## src/rtl/timer_pkg.sv

```systemverilog
// Shared types, constants and key encoder for the microwave timer display path.
package timer_pkg;

    localparam int unsigned KEY_W        = 10;
    localparam int unsigned DIGIT_W      = 4;
    localparam int unsigned BCD_MAX_ONES = 9;
    localparam int unsigned BCD_MAX_TENS = 5;

    typedef enum logic [1:0] {
        IDLE  = 2'd0,
        RUN   = 2'd1,
        PAUSE = 2'd2,
        DONE  = 2'd3
    } state_t;

    typedef struct packed {
        logic               valid;
        logic [DIGIT_W-1:0] digit;
    } key_code_t;

    // Encode a one-hot keypad vector to BCD; valid only when exactly one key is set.
    function automatic key_code_t onehot_to_bcd(input logic [KEY_W-1:0] keys);
        key_code_t   res;
        int unsigned hits;
        res  = '0;
        hits = 0;
        for (int unsigned i = 0; i < KEY_W; i++) begin
            if (keys[i]) begin
                hits++;
                res.digit = DIGIT_W'(i);
            end
        end
        res.valid = (hits == 1);
        return res;
    endfunction

endpackage

```

## src/rtl/timer_counter_if.sv

```systemverilog
// Control inputs and BCD display outputs between the oven controller and the timer.
interface timer_counter_if;
    import timer_pkg::*;

    logic [KEY_W-1:0]   keypad;
    logic               start;
    logic               stop_clear;
    logic               door_closed;
    logic               tick_1hz;
    logic [DIGIT_W-1:0] sec_ones;
    logic [DIGIT_W-1:0] sec_tens;
    logic [DIGIT_W-1:0] min;
    logic               running;
    logic               done;

    modport master (
        output keypad, start, stop_clear, door_closed, tick_1hz,
        input  sec_ones, sec_tens, min, running, done
    );

    modport slave (
        input  keypad, start, stop_clear, door_closed, tick_1hz,
        output sec_ones, sec_tens, min, running, done
    );

endinterface

```

## src/rtl/bcd_down_digit.sv

```systemverilog
// One BCD down-counting digit with parallel load; wraps to max_val and borrows at 0.
module bcd_down_digit
    import timer_pkg::*;
(
    input  logic               clk,
    input  logic               reset,
    input  logic               load,
    input  logic [DIGIT_W-1:0] load_val,
    input  logic               dec_en,
    input  logic [DIGIT_W-1:0] max_val,
    output logic [DIGIT_W-1:0] value,
    output logic               borrow_out
);

    logic [DIGIT_W-1:0] r_value;

    assign value      = r_value;
    assign borrow_out = dec_en && (r_value == '0);

    // Load has priority over decrement; decrement from 0 wraps to max_val.
    always_ff @(posedge clk or posedge reset) begin
        if (reset) begin
            r_value <= '0;
        end else if (load) begin
            r_value <= load_val;
        end else if (dec_en) begin
            r_value <= (r_value == '0) ? max_val : r_value - DIGIT_W'(1);
        end
    end

endmodule

```

## src/rtl/timer_counter.sv

```systemverilog
// M:SS microwave timer: keypad digit entry, 1 Hz countdown, done pulse at 0:00.
// Optional macro PRESCALE_EN: derive the 1 Hz tick internally from CLK_HZ.
module timer_counter #(
    parameter int unsigned CLK_HZ  = 50000000,
    parameter int unsigned MAX_MIN = 9
) (
    input  logic            clk,
    input  logic            reset,
    timer_counter_if.slave  bus
);
    import timer_pkg::*;

    state_t             r_state;
    logic [KEY_W-1:0]   r_keypad;
    logic               r_running;
    logic               r_done;

    key_code_t          w_key;
    logic               w_edit;
    logic               w_press;
    logic               w_key_ok;
    logic               w_clear;
    logic               w_load;
    logic               w_tick;
    logic               w_time_zero;
    logic               w_time_last;
    logic               w_dec;
    logic               w_borrow_ones;
    logic               w_borrow_tens;
    logic               w_unused_borrow_min;
    logic [DIGIT_W-1:0] w_ones_ld;
    logic [DIGIT_W-1:0] w_tens_ld;
    logic [DIGIT_W-1:0] w_min_ld;

    assign bus.running = r_running;
    assign bus.done    = r_done;

    // Key press = rising edge of "any key"; only a clean one-hot press is accepted.
    assign w_key    = onehot_to_bcd(bus.keypad);
    assign w_edit   = (r_state == IDLE) || (r_state == PAUSE);
    assign w_press  = (bus.keypad != '0) && (r_keypad == '0);
    assign w_key_ok = w_edit && w_press && w_key.valid;
    assign w_clear  = w_edit && bus.stop_clear;
    assign w_load   = w_clear || w_key_ok;

    // Shift-in values: each digit takes its right neighbour, saturated to its range.
    assign w_ones_ld = w_clear ? '0 : w_key.digit;
    assign w_tens_ld = w_clear ? '0 :
                       (bus.sec_ones > DIGIT_W'(BCD_MAX_TENS)) ? DIGIT_W'(BCD_MAX_TENS) : bus.sec_ones;
    assign w_min_ld  = w_clear ? '0 :
                       (bus.sec_tens > DIGIT_W'(MAX_MIN)) ? DIGIT_W'(MAX_MIN) : bus.sec_tens;

    assign w_time_zero = (bus.min == '0) && (bus.sec_tens == '0) && (bus.sec_ones == '0);
    assign w_time_last = (bus.min == '0) && (bus.sec_tens == '0) && (bus.sec_ones == DIGIT_W'(1));

    // Pause conditions (stop_clear, door open) suppress the tick in the same cycle.
    assign w_dec = (r_state == RUN) && bus.door_closed && !bus.stop_clear && w_tick && !w_time_zero;

`ifdef PRESCALE_EN
    localparam int unsigned CNT_W = (CLK_HZ > 1) ? $clog2(CLK_HZ) : 1;

    logic [CNT_W-1:0] r_presc;
    logic             w_unused_tick_1hz;

    assign w_unused_tick_1hz = bus.tick_1hz;
    assign w_tick            = (r_presc == CNT_W'(CLK_HZ - 1));

    // Held at 0 outside RUN so every (re)start waits a full second for the first tick.
    always_ff @(posedge clk or posedge reset) begin
        if (reset) begin
            r_presc <= '0;
        end else if ((r_state != RUN) || w_tick) begin
            r_presc <= '0;
        end else begin
            r_presc <= r_presc + CNT_W'(1);
        end
    end
`else
    logic [31:0] w_unused_clk_hz;

    assign w_unused_clk_hz = 32'(CLK_HZ);
    assign w_tick          = bus.tick_1hz;
`endif

    // Seconds-ones digit; its borrow drives the tens digit.
    bcd_down_digit u_sec_ones (
        .clk        (clk),
        .reset      (reset),
        .load       (w_load),
        .load_val   (w_ones_ld),
        .dec_en     (w_dec),
        .max_val    (DIGIT_W'(BCD_MAX_ONES)),
        .value      (bus.sec_ones),
        .borrow_out (w_borrow_ones)
    );

    // Seconds-tens digit; its borrow drives the minutes digit.
    bcd_down_digit u_sec_tens (
        .clk        (clk),
        .reset      (reset),
        .load       (w_load),
        .load_val   (w_tens_ld),
        .dec_en     (w_borrow_ones),
        .max_val    (DIGIT_W'(BCD_MAX_TENS)),
        .value      (bus.sec_tens),
        .borrow_out (w_borrow_tens)
    );

    // Minutes digit; never borrows because decrement is blocked at 0:00.
    bcd_down_digit u_min (
        .clk        (clk),
        .reset      (reset),
        .load       (w_load),
        .load_val   (w_min_ld),
        .dec_en     (w_borrow_tens),
        .max_val    (DIGIT_W'(MAX_MIN)),
        .value      (bus.min),
        .borrow_out (w_unused_borrow_min)
    );

    // Control FSM with registered running/done and keypad history.
    always_ff @(posedge clk or posedge reset) begin
        if (reset) begin
            r_state   <= IDLE;
            r_keypad  <= '0;
            r_running <= 1'b0;
            r_done    <= 1'b0;
        end else begin
            r_keypad <= bus.keypad;
            r_done   <= 1'b0;
            case (r_state)
                IDLE: begin
                    if (!bus.stop_clear && bus.start && bus.door_closed && !w_time_zero) begin
                        r_state   <= RUN;
                        r_running <= 1'b1;
                    end
                end
                RUN: begin
                    if (bus.stop_clear || !bus.door_closed) begin
                        r_state   <= PAUSE;
                        r_running <= 1'b0;
                    end else if (w_dec && w_time_last) begin
                        r_state   <= DONE;
                        r_running <= 1'b0;
                        r_done    <= 1'b1;
                    end
                end
                PAUSE: begin
                    if (bus.stop_clear) begin
                        r_state <= IDLE;
                    end else if (bus.start && bus.door_closed) begin
                        r_state   <= RUN;
                        r_running <= 1'b1;
                    end
                end
                DONE: begin
                    r_state   <= IDLE;
                    r_running <= 1'b0;
                end
                default: begin
                    r_state   <= IDLE;
                    r_running <= 1'b0;
                end
            endcase
        end
    end

endmodule

```

## src/flat_wrapper.sv

```systemverilog
// flat-port wrapper written by rule: the top's interface ports become plain ports
module timer_counter_flat import timer_pkg::*;
#(
    parameter int unsigned CLK_HZ  = 50000000,
    parameter int unsigned MAX_MIN = 9
)
  (clk, reset, bus_keypad, bus_start, bus_stop_clear, bus_door_closed, bus_tick_1hz, bus_sec_ones, bus_sec_tens, bus_min, bus_running, bus_done);
  timer_counter_if bus_i ();
  input  logic clk;
  input  logic reset;
  input wire logic [$bits(bus_i.keypad)-1:0] bus_keypad;
  input wire logic [$bits(bus_i.start)-1:0] bus_start;
  input wire logic [$bits(bus_i.stop_clear)-1:0] bus_stop_clear;
  input wire logic [$bits(bus_i.door_closed)-1:0] bus_door_closed;
  input wire logic [$bits(bus_i.tick_1hz)-1:0] bus_tick_1hz;
  output wire logic [$bits(bus_i.sec_ones)-1:0] bus_sec_ones;
  output wire logic [$bits(bus_i.sec_tens)-1:0] bus_sec_tens;
  output wire logic [$bits(bus_i.min)-1:0] bus_min;
  output wire logic [$bits(bus_i.running)-1:0] bus_running;
  output wire logic [$bits(bus_i.done)-1:0] bus_done;
  assign bus_i.keypad = bus_keypad;
  assign bus_i.start = bus_start;
  assign bus_i.stop_clear = bus_stop_clear;
  assign bus_i.door_closed = bus_door_closed;
  assign bus_i.tick_1hz = bus_tick_1hz;
  assign bus_sec_ones = bus_i.sec_ones;
  assign bus_sec_tens = bus_i.sec_tens;
  assign bus_min = bus_i.min;
  assign bus_running = bus_i.running;
  assign bus_done = bus_i.done;
  timer_counter #(.CLK_HZ(CLK_HZ), .MAX_MIN(MAX_MIN)) u_core (.clk(clk), .reset(reset), .bus(bus_i));
endmodule
```

## config.mk

```make
export PLATFORM = asap7
export DESIGN_NAME = timer_counter_flat
export DESIGN_NICKNAME = d
export VERILOG_FILES = /design/src/rtl/timer_pkg.sv /design/src/rtl/timer_counter_if.sv /design/src/rtl/bcd_down_digit.sv /design/src/rtl/timer_counter.sv /design/src/flat_wrapper.sv
export SDC_FILE = /design/constraint.sdc
export NUM_CORES = 1
export LEC_CHECK = 0
export BUFFER_PORTS_ARGS = -buffer_cell BUFx2_ASAP7_75t_R
export CAP_MARGIN = 25
export CORE_UTILIZATION = 45
export CORNER = WC
export CTS_CLUSTER_DIAMETER = 25
export CTS_CLUSTER_SIZE = 30
export DETAILED_ROUTE_END_ITERATION = 10
export GPL_TIMING_DRIVEN = 0
export HOLD_SLACK_MARGIN = 6.0
export PLACE_DENSITY_LB_ADDON = 0.12
export SYNTH_ARGS = -nofsm -noshare
export SYNTH_HDL_FRONTEND = slang
export SYNTH_HIERARCHICAL = 1
export SYNTH_MINIMUM_KEEP_SIZE = 0
export SYNTH_SLANG_ARGS = --single-unit
```

## constraint.sdc

```tcl
# times in ps, capacitances in fF
create_clock -name clk -period 870 [get_ports clk]
set_input_delay 0 -clock clk [delete_from_list [all_inputs] [get_ports clk]]
set_output_delay 0 -clock clk [all_outputs]
set_load 1 [all_outputs]
```

==> run summary, run 1 <==
For this run the aggregate overflow at the end of global routing stands at 0. The run finished with clean final reports. The final count of pins violating max slew is 0, and the area inside the core boundary is 53.5 um^2. The maximum frequency from static timing analysis is 1380 MHz, and the total power per unit cell area is 1860 mW/mm^2. The share of cells above drive strength 1 was 0.432. The measured slew at the worst slew-check pin is 182 ps, and the mapped cell area is 24.7 um^2.

After technology mapping, the gate count stands at 188. In this run the tool buffered the top-level ports with 29 buffer cells. The per-cell routed wire length is 1.47 um, and the vias per cell is 5.90. Counting along the longest clock path gives a buffer depth of 2. The relative contribution of sequential cells to total power is 0.436.

The wire-length estimate of the detail-placed layout is 377 um. The I/O pin count was 30. OpenSTA, run right after detailed placement, puts the worst setup slack at 145 ps. The via total after detailed routing is 2,135, and the effective utilization at floorplan is 0.461. The cell row count is 27. The height of the die was 9.41 um; the detailed-route wire length was 531 um. For the static leakage power, the log shows 0.309 uW. The congestion estimate from routability-driven global placement came to 0.523. The largest driver fanout on the critical path was 6. Setup repair after global routing left no endpoint under its margin.

The aggregate negative setup slack is 0 ps, and the clock-pin slew on the worst setup and hold paths is 68 ps. The growth of design area from synthesis to finish is 37.8%, and the area of the die is 88.5 um^2. The wire length of the first global-routing pass is 919 um.

Startpoint type of the worst setup path: a flip-flop. The total count of hold-check failures in the final report is 0, and the total routing resource utilization after global routing is 0.0791. The detailed router finished its first iteration with 64 violations. The run gives 26 as the number of sinks handled by clock tree synthesis.

Average cell area after synthesis: 0.131 um^2. For the post-route antenna net violation count, the log shows 0. The final standard cell utilization of the core was 0.635. The number of setup buffers added after CTS is 0. The iteration count of the initial detailed-routing pass is 3, and the share of total power consumed by net switching is 0.369. The max-capacitance violation count was 0. Data on the critical path is required at its endpoint by 952 ps. The analysis attributes to net switching a power of 23.3 uW. The logs give 362 for the final standard cell count with taps included and fillers excluded and 1 for the number of H-tree levels. The final worst setup slack is 143 ps, and the data arrival at the endpoint of the critical path is 809 ps.

Relative max-transition margin: 0.431. The cell count after placement is 305, and the final worst-path cycle share is 0.836. The number of global-route vias before repair was 2,049. The clock reaches the later pin of the worst-skew pair after 75 ps. Across all hold checks on the routed design, the worst slack comes to 10.6 ps. The number of warning messages in the yosys log came out at 36. Between clock sinks in the finished design, the worst skew comes to 8.26 ps. The worst vdd rail ir drop was 709 uV. The tools report the total internal power as 39.6 uW. 0 antenna diodes ended up in the layout.

The part of the power in combinational logic is 0.380. The type of the setup path with the least slack is flip-flop to flip-flop. The worst setup path is captured at a flip-flop. In this run the clock root is driven by a BUFx2_ASAP7_75t_R. The total of cells resized after clock tree synthesis was 0. The min-delay analysis places its worst path in the category primary input to asynchronous set/reset pin. The final-report setup violation count is 0. The post-detailed-route DRC marker count is 0, and the shortest clock period the worst path allows after layout is 727 ps. Number of clock buffers inserted by TritonCTS: 3. The run gives 16 as the maximum number of pins on one net before global-route repair. The final layout contains 325 nets. The floorplan step set the die width to 9.41 um. TritonCTS built the clock tree. The tools report the part of the total power dissipated in the clock network as 0.184.
-- cell usage in the layout (no fill, tap or decap), types with 3 or more instances in the layout --
cell type	count
DFFASRHQNx1_ASAP7_75t_R	26
OA211x2_ASAP7_75t_R	9
NAND3x2_ASAP7_75t_R	3
INVx2_ASAP7_75t_R	9
AOI22x1_ASAP7_75t_R	3
TIELOx1_ASAP7_75t_R	7
NOR2x1_ASAP7_75t_R	4
AND4x1_ASAP7_75t_R	8
INVx1_ASAP7_75t_R	33
OR2x2_ASAP7_75t_R	3
AND3x1_ASAP7_75t_R	17
OA21x2_ASAP7_75t_R	7
BUFx2_ASAP7_75t_R	88
NAND2x1_ASAP7_75t_R	5
AOI21x1_ASAP7_75t_R	3
OR4x1_ASAP7_75t_R	6
OA22x2_ASAP7_75t_R	4
AO21x1_ASAP7_75t_R	15
AND2x2_ASAP7_75t_R	6
TIEHIx1_ASAP7_75t_R	32
AO221x1_ASAP7_75t_R	6
-- worst paths after layout --
| path | end | slack (ps) | startpoint | cells past startpoint |
|---|---|---|---|---|
| setup / recovery | u_core/u_min/value[3] | 143 | u_core/u_sec_tens/value[0] | 11 |
| hold reg to reg | u_core/bus.running | 131 | u_core/bus.running | 3 |
| min in group clk | u_core/r_keypad[9] | 11 | bus_keypad[9] | 4 |
| setup reg to reg | u_core/u_min/value[3] | 143 | u_core/u_sec_tens/value[0] | 11 |
| max in group asynchronous | u_core/r_keypad[9] | 774 | reset | 5 |
| hold / removal | u_core/u_sec_tens/value[1] | 11 | reset | 5 |
-- critical path, stage by stage, from the launching register on --
cell	delay [ps]
DFFASRHQNx1_ASAP7_75t_R	146
INVx1_ASAP7_75t_R	46
OR5x1_ASAP7_75t_R	44
OR4x1_ASAP7_75t_R	34
AND4x1_ASAP7_75t_R	84
AND3x1_ASAP7_75t_R	54
AND3x1_ASAP7_75t_R	70
AND3x1_ASAP7_75t_R	53
AND3x1_ASAP7_75t_R	70
NAND3x2_ASAP7_75t_R	28
OA211x2_ASAP7_75t_R	54
AO221x1_ASAP7_75t_R	47
-- repair_timing --
action,in CTS,in global routing
hold buffers,53,0
setup endpoints to repair,0,0
endpoints found under the hold margin,43,0
-- stage by stage --
stage | instance area, um^2 | power, uW
after floorplan | 26.2 | 42.8
after global placement | 29.9 | 48.8
after detailed placement | 29.9 | 48.8
after CTS | 34.0 | 63.5
after global routing | 34.0 | 65.8
final | 34.0 | 63.2
-- per-layer routing --
metal  up-vias  global-route usage  wire [um]
M5           0              0.0234         19
M1         853                   -          -
M2        1141               0.180        197
M7           -                   0          0
M6           0                   0          0
M3         117               0.163        266
M4          24              0.0163         48
-- final cells by class --
cell class / instances / area, um^2
Clock buffer: 3 / 0.219
Tap cell: 54 / 1.57
Inverter: 42 / 1.97
Sequential cell: 26 / 9.86
Fill cell: 322 / 19.5
Tie cell: 39 / 1.71
Buffer: 3 / 0.219
Multi-Input combinational cell: 112 / 12.4
Timing Repair Buffer: 82 / 5.98
Clock inverter: 1 / 0.0729
-- power by group through the flow --
| stage | logic (uW) | registers [uW] | clock network [uW] |
|---|---|---|---|
| after floorplan | 15.0 | 27.8 | 0 |
| after global placement | 20.6 | 28.2 | 0 |
| after detailed placement | 20.7 | 28.2 | 0 |
| after CTS | 23.9 | 27.5 | 12.1 |
| after global routing | 25.4 | 27.8 | 12.6 |
| final | 24.0 | 27.5 | 11.6 |
-- state kept, by name (all words and copies together) (netlist names) --
register / count
u_core/r_keypad: 10
u_core/u_min/value: 4
u_core/u_sec_ones/value: 4
u_core/u_sec_tens/value: 4
u_core/r_state: 2
u_core/bus.done: 1
u_core/bus.running: 1
Note: power is estimated with default switching activity, not from simulation.
==> run 2: changes to the inputs <==
- clock period: 870 -> 730 ps (I/O delays scaled with it)
==> run 2 against run 1 <==
Worst hold slack got worse by 1.2 ps. Wire length rose by 0.75%. Sequential share of layout area fell by 0.31 points. Setup slack got worse by 110 ps. Clock power rose by 21%. Clock skew fell by 0.052 ps. Via count rose by 1.8%. Register-to-register slack got worse by 110 ps. Non-clock buffer count rose by 5.
==> run summary, run 2 (synthesis gave the netlist of run 1 again) <==
The flow ran to the end, and the final reports show no timing, DRC or antenna violations. The critical path goes through INVx2 -> OR5x1 -> OR4x1 -> AND4x1 -> AND3x1 -> AND3x1 -> AND3x1 -> AND3x1 -> NAND2x1 -> AO21x1 -> AOI22x1. TritonCTS built the clock tree.

The post-detailed-route DRC marker count came out at 0 (unchanged). The max-capacitance violation count came out at 0 (unchanged). Iteration count of the initial detailed-routing pass: 2 (-1). Setup repair after global routing left no endpoint under its margin. The routed length on M4 is 51 um (+6.3%), and the effective utilization at floorplan is 0.461 (unchanged). The height of the die was 9.41 um (unchanged); the clock-pin slew on the worst setup and hold paths was 69 ps (about the same). The number of global-route vias before repair was 2,049 (unchanged). STA classifies the critical path startpoint as a flip-flop.

The tools report the maximum number of pins on one net before global-route repair as 16 (unchanged). The logs give 76 ps (about the same) for the insertion delay of the later-clocked pin in the worst-skew pair and 0 (unchanged) for the post-route antenna net violation count. The per-cell routed wire length is 1.46 um (-0.62%). The slowest stage of the critical path is the DFFASRHQNx1_ASAP7_75t_R cell. The tools report the final-report setup violation count as 0 (unchanged). For the M2 wire length, the log shows 197 um (unchanged). The count of routing violations after the opening detailed-route iteration is 47 (-27%), and the maximum frequency from static timing analysis is 1430 MHz (+3.9%). The run gives 27 (unchanged) as the cell row count.

The tools report the total routing resource utilization after global routing as 0.0791 (unchanged). Type of the most critical hold path: primary input to asynchronous set/reset pin. The number of sinks handled by clock tree synthesis came out at 26 (unchanged). Most frequent cell on the critical path: AND3x1_ASAP7_75t_R. The total internal power is 47.9 uW (+21%). The placer's final routability congestion estimate is 0.523 (unchanged). The run gives 88.5 um^2 (unchanged) as the area of the die. The share of cells above drive strength 1 was 0.441 (+0.00908); the number of antenna diodes was 0 (unchanged).

The number of port buffers was 29 (unchanged); the static leakage power was 0.314 uW (+1.5%). The tools report the root cell of the clock tree as BUFx2_ASAP7_75t_R. For the total overflow reported by the global router, the log shows 0 (unchanged).

The tools report the net total in the final layout as 330 (+1.5%). Sum of M3 wire segment lengths after detailed routing: 266 um (unchanged). The tools report the final standard cell utilization of the core as 0.642 (+0.00681).

M2 is the most crowded layer. In the layout the commonest cells are 93 x BUFx2_ASAP7_75t_R, 33 x INVx1_ASAP7_75t_R, 32 x TIEHIx1_ASAP7_75t_R. The detailed placement HPWL came out at 377 um (unchanged).

For the area inside the core boundary, the log shows 53.5 um^2 (unchanged). The setup path with the least slack is of type flip-flop to flip-flop. Part of the power in combinational logic: 0.408 (+0.028). The share of total power consumed by net switching was 0.369 (about the same). The worst vdd rail ir drop is 853 uV (+20%), and the via total after detailed routing is 2,173 (+1.8%). M2 capacity usage during global routing: 0.180 (unchanged). For the M4 demand-to-capacity share in global routing, the log shows 0.0163 (unchanged). The logs give 0.183 (about the same) for the part of the total power dissipated in the clock network and 0 (unchanged) for the total count of hold-check failures in the final report.

The shortest clock period the worst path allows after layout was 700 ps (-27.0 ps). The vias per cell is 5.92 (+0.39%). The run gives 535 um (+0.75%) as the detailed-route wire length. The worst stage delay on the critical path works out to 125 ps (-21 ps). The logs give 0 (unchanged) for the final count of pins violating max slew and 1 (unchanged) for the number of H-tree levels. The number of clock buffers inserted by TritonCTS was 3 (unchanged).

The flip-flop count of the largest register, all copies and words added works out to 10 (unchanged). The logs give 28.2 uW (+21%) for the switching power summed over all nets and 0.409 (-0.027) for the relative contribution of sequential cells to total power. The wire length of the first global-routing pass came out at 919 um (unchanged). The measured slew at the worst slew-check pin was 183 ps (+0.901 ps). u_core/r_keypad holds more flip-flops than any other register. The data arrival at the endpoint of the critical path was 745 ps (-64 ps); the maximum buffer depth of the clock tree was 2 (unchanged). The tools report the I/O pin count as 30 (unchanged).

Leading cell type in the layout, fill and taps excluded: BUFx2_ASAP7_75t_R. The endpoint required time on the critical path is 775 ps (-177 ps), and the M3 usage is 0.163 (unchanged). The final worst-path cycle share was 0.959 (+0.123).

Total power per unit cell area: 2220 mW/mm^2 (+20%). The horizontal die dimension was 9.41 um (unchanged); the aggregate negative setup slack was 0 ps (unchanged). The largest driver fanout on the critical path works out to 7 (+1).

STA classifies the critical path endpoint as a flip-flop. For the relative max-transition margin, the log shows 0.428 (-0.00282). The worst-case clock skew is 8.20 ps (-0.0524 ps). Compared with the post-synthesis result, the final layout area differs by 39.3%.
## run 2: metrics by stage
stage | total power (uW) | worst slack, ps | instance area (um^2) | instances | hold slack, ps
global route | 79.4 | 2.33 | 34.4 | 367 | 7.49
global placement | 58.1 | 3.48 | 29.9 | 305 | 14.6
detailed placement | 58.2 | 4.95 | 29.9 | 305 | 14.5
finish | 76.4 | 30.0 | 34.4 | 367 | 9.48
floorplan | 51.0 | 49.5 | 26.2 | 222 | -18.9
CTS | 75.6 | 3.19 | 34.0 | 362 | 6.72
## run 2: timing repair
action,CTS,global route
setup endpoints to repair,0,4
gates resized for setup,0,0
setup buffers,0,5
hold buffers,53,0
endpoints found under the hold margin,43,0
## run 2: worst paths after layout
check	start	end	slack (ps)	depth (start not counted)
worst max register to register	u_core/u_sec_ones/value[2]	u_core/u_min/value[0]	30	11
worst min-delay path	reset	u_core/u_sec_tens/value[1]	9	5
min in group clk	bus_keypad[9]	u_core/r_keypad[9]	12	4
max in group asynchronous	reset	u_core/bus.done	634	5
worst min register to register	u_core/bus.running	u_core/bus.running	131	3
worst max-delay path	u_core/u_sec_ones/value[2]	u_core/u_min/value[0]	30	11
## run 2: layer usage
layer / vias to the layer above / part of all wire
M1: 863 / -
M2: 1157 / 0.37
M3: 129 / 0.50
M4: 24 / 0.095
M5: 0 / 0.036
M6: 0 / 0
M7: - / 0
## run 2: worst max-delay path: cells and delay by family (launching register included)
family                 cells  cell delay, ps
AO/OA/AOI/OAI              2              61
buffers and inverters      1              39
flip-flops                 1             125
AND/OR/NAND/NOR            8             442
## run 2: layout make-up
type / count / area, um^2
Clock buffer: 3 / 0.219
Timing Repair Buffer: 87 / 6.34
Multi-Input combinational cell: 112 / 12.4
Buffer: 3 / 0.219
Clock inverter: 1 / 0.0729
Inverter: 42 / 1.97
Tap cell: 54 / 1.57
Tie cell: 39 / 1.71
Fill cell: 315 / 19.2
Sequential cell: 26 / 9.86
## run 2: power groups by stage
stage | Clock, uW | Sequential, uW | Combinational [uW]
finish | 14.0 | 31.3 | 31.2
global route | 15.0 | 31.5 | 32.9
CTS | 14.4 | 32.8 | 28.4
detailed placement | 0 | 33.6 | 24.6
global placement | 0 | 33.6 | 24.6
floorplan | 0 | 33.1 | 17.9
==> run 3: changes to the inputs <==
- PLACE_DENSITY: default -> 0.67
- PLACE_DENSITY_LB_ADDON: 0.12 -> default
- SLEW_MARGIN: default -> 20
==> run 3 against run 2 <==
Flip-flop and latch count unchanged. Register-to-register slack about the same. Critical path depth unchanged. First-iteration DRC count up 4.3%. Largest power group unchanged. Sequential share of layout area down 0.19 points. Worst hold slack better by 10 ps. Clock power up 4%. Final area up 0.68%. Clock-buffer cell count unchanged. Sequential power up 2%. Setup slack worse by 0.62 ps.
==> run summary, run 3 (synthesis gave the netlist of run 1 again) <==
The run finished with clean final reports. For the number of sinks handled by clock tree synthesis, the log shows 26 (unchanged). The most frequent cell on the critical path was AND3x1_ASAP7_75t_R. The clock-pin slew on the worst setup and hold paths is 73 ps (+4 ps), and the maximum frequency from static timing analysis is 1430 MHz (about the same). The post-detailed-route DRC marker count was 0 (unchanged); the via total after detailed routing was 2,159 (-0.64%). The endpoint required time on the critical path is 810 ps (+35 ps), and the horizontal die dimension is 9.41 um (unchanged). Height of the die: 9.41 um (unchanged). Setup repair after global routing left no endpoint under its margin. The number of clock buffers inserted by TritonCTS came out at 3 (unchanged). STA classifies the critical path endpoint as a flip-flop.

Relative max-transition margin: 0.434 (+0.00647). The critical path is of the flip-flop to flip-flop type. Routed length on M4: 33 um (-35%). The I/O pin count came out at 30 (unchanged). The part of the power in combinational logic is 0.401 (-0.007). The fill cell total of the finished layout was 321 (+1.9%); the net total in the final layout was 333 (+0.91%).

The run gives 701 uV (-18%) as the worst vdd rail ir drop. The final worst-path cycle share works out to 0.960 (about the same). Leaving out fill and tap cells, the most frequent cells in the layout are 96 x BUFx2_ASAP7_75t_R, 33 x INVx1_ASAP7_75t_R, 32 x TIEHIx1_ASAP7_75t_R. The max-capacitance violation count is 0 (unchanged).

Grouping stages by cell kind, the critical path spends the most delay in simple AND/OR/NAND/NOR gates. The run gives 0.0804 (+0.00129) as the total routing resource utilization after global routing. Startpoint type of the worst setup path: a flip-flop. The effective utilization at floorplan came out at 0.461 (unchanged). The tools report the maximum buffer depth of the clock tree as 2 (unchanged). The number of port buffers is 29 (unchanged). For the worst slack at placement, the log shows 3.74 ps (-1.22 ps).

The tools report the insertion delay of the later-clocked pin in the worst-skew pair as 78 ps (+2 ps). The total count of hold-check failures in the final report came out at 0 (unchanged). The per-cell routed wire length was 1.49 um (+2.5%); the largest driver fanout on the critical path was 5 (-2). The number of global-route vias before repair is 2,096 (+2.3%). The logs give 305 (unchanged) for the cell count after placement and 0.318 uW (+1.3%) for the static leakage power. The number of buffers and inverters on the critical path was 1 (unchanged); the placer's final routability congestion estimate was 0.550 (+5.1%).

The shortest clock period the worst path allows after layout is 701 ps (+0.622 ps), and the count of routing violations after the opening detailed-route iteration is 49 (+4.3%). The total overflow reported by the global router was 0 (unchanged); the detailed placement HPWL was 381 um (+0.90%). For the sum of M3 wire segment lengths after detailed routing, the log shows 297 um (+12%).

The tools report the detailed-route wire length as 553 um (+3.4%). The slowest cell on the critical path was DFFASRHQNx1_ASAP7_75t_R. The flip-flop count of the largest register, all copies and words added came out at 10 (unchanged). The measured slew at the worst slew-check pin is 181 ps (-2.07 ps).

Area of the die: 88.5 um^2 (unchanged). TritonCTS built the clock tree. The library cell used most frequently in the layout, excluding fill and tap cells, is BUFx2_ASAP7_75t_R. The vias per cell works out to 5.84 (-1.4%).

The logs give 28.9 uW (+2.7%) for the switching power summed over all nets and 4 (+2) for the iteration count of the initial detailed-routing pass. The worst stage delay on the critical path came out at 136 ps (+11 ps). The part of the total power dissipated in the clock network was 0.188 (+0.005); the number of antenna diodes was 0 (unchanged). The final-report setup violation count is 0 (unchanged). The post-route antenna net violation count is 0 (unchanged), and the final standard cell utilization of the core is 0.647 (+0.00436). The aggregate negative setup slack was 0 ps (unchanged); the total power per unit cell area was 2240 mW/mm^2 (+0.76%). The data arrival at the endpoint of the critical path is 781 ps (+36 ps), and the number of H-tree levels is 1 (unchanged). The final count of pins violating max slew came out at 0 (unchanged). Relative to the synthesized area, the layout overhead comes to 40.2%.

The worst-case clock skew is 8.23 ps (+0.0303 ps). Walking the worst path, the cells encountered are INVx1 -> OR4x1 -> OR4x1 -> AND4x2 -> AND3x1 -> AND3x1 -> AND3x1 -> AND3x1 -> NAND3x2 -> OA211x2 -> AO221x1. The share of total power consumed by net switching was 0.373 (+0.00442). Wire length of the first global-routing pass: 922 um (+0.33%). In this run the worst hold path is classified as primary input to flip-flop. The logs give 29.4 ps (-0.622 ps) for the final worst setup slack and 53.5 um^2 (unchanged) for the area inside the core boundary. Root cell of the clock tree: BUFx2_ASAP7_75t_R. The M2 wire length is 204 um (+3.6%).

For the total internal power, the log shows 48.3 uW (+0.73%). The register name with the most flops was u_core/r_keypad. Maximum number of pins on one net before global-route repair: 16 (unchanged).

The cell row count came out at 27 (unchanged). The share of cells above drive strength 1 works out to 0.449 (+0.00847). The tools report the final standard cell count with taps included and fillers excluded as 370 (+0.82%).

For the relative contribution of sequential cells to total power, the log shows 0.412 (+0.003).
run 3: cell count changes in the layout (fill, tap and decap cells not counted), sizes merged:
| cell | previous run | this run |
|---|---|---|
| BUF | 93 | 96 |
run 3: worst paths after layout:
path                                        from                          to  slack [ps]  cells after the start
setup reg to reg           u_core/u_min/value[1]       u_core/u_min/value[3]          29                     11
min in group asynchronous                  reset  u_core/u_sec_tens/value[3]          32                      6
max in group asynchronous                  reset          u_core/bus.running         610                      6
setup / recovery           u_core/u_min/value[1]       u_core/u_min/value[3]          29                     11
hold reg to reg               u_core/bus.running          u_core/bus.running         134                      3
hold / removal                   bus_door_closed           u_core/r_state[1]          20                      5
run 3: area by class of cell:
type                    count  area [um^2]  share of cell area
plain buffers               3        0.219             0.00632
clock buffers               3        0.219             0.00632
clock inverters             1       0.0729             0.00211
inverters                  42         1.97              0.0569
multi-input cells         112         12.4               0.359
flip-flops and latches     26         9.86               0.285
well taps                  54         1.57              0.0455
tie cells                  39         1.71              0.0493
repair buffers             90         6.56               0.190
run 3: timing repair:
item | in CTS | in global routing
endpoints found under the hold margin | 45 | 0
setup buffers | 0 | 6
gates resized for setup | 0 | 1
hold buffers | 55 | 0
setup endpoints to repair | 0 | 4
run 3: worst register-to-register path, stage by stage, from the launching register on:
cell and delay (ps):
DFFASRHQNx1_ASAP7_75t_R 136, INVx1_ASAP7_75t_R 38, OR4x1_ASAP7_75t_R 43, OR4x1_ASAP7_75t_R 36
AND4x2_ASAP7_75t_R 76, AND3x1_ASAP7_75t_R 51, AND3x1_ASAP7_75t_R 72, AND3x1_ASAP7_75t_R 53
AND3x1_ASAP7_75t_R 72, NAND3x2_ASAP7_75t_R 29, OA211x2_ASAP7_75t_R 52, AO221x1_ASAP7_75t_R 47
run 3: stage by stage:
stage	hold WS [ps]	area [um^2]	total power, uW
2_1_floorplan	-18.9	26.2	51.0
6_report	19.5	34.6	77.5
3_3_place_gp	14.1	29.9	58.0
3_5_place_dp	14.0	29.9	58.1
5_1_grt	17.5	34.6	80.4
4_1_cts	16.9	34.2	75.7
run 3: power by group through the flow:
| stage | sequential, uW | combinational, uW | clock [uW] |
|---|---|---|---|
| global placement | 33.5 | 24.5 | 0 |
| floorplan | 33.1 | 17.9 | 0 |
| global route | 32.2 | 32.7 | 15.6 |
| finish | 31.9 | 31.1 | 14.5 |
| CTS | 32.8 | 28.5 | 14.4 |
| detailed placement | 33.5 | 24.6 | 0 |
run 3: metal layers:
metal / GRT usage / part of all wire
M7: 0 / 0
M6: 0 / 0
M5: 0.0268 / 0.033
M4: 0.0135 / 0.060
M3: 0.181 / 0.54
M2: 0.165 / 0.37
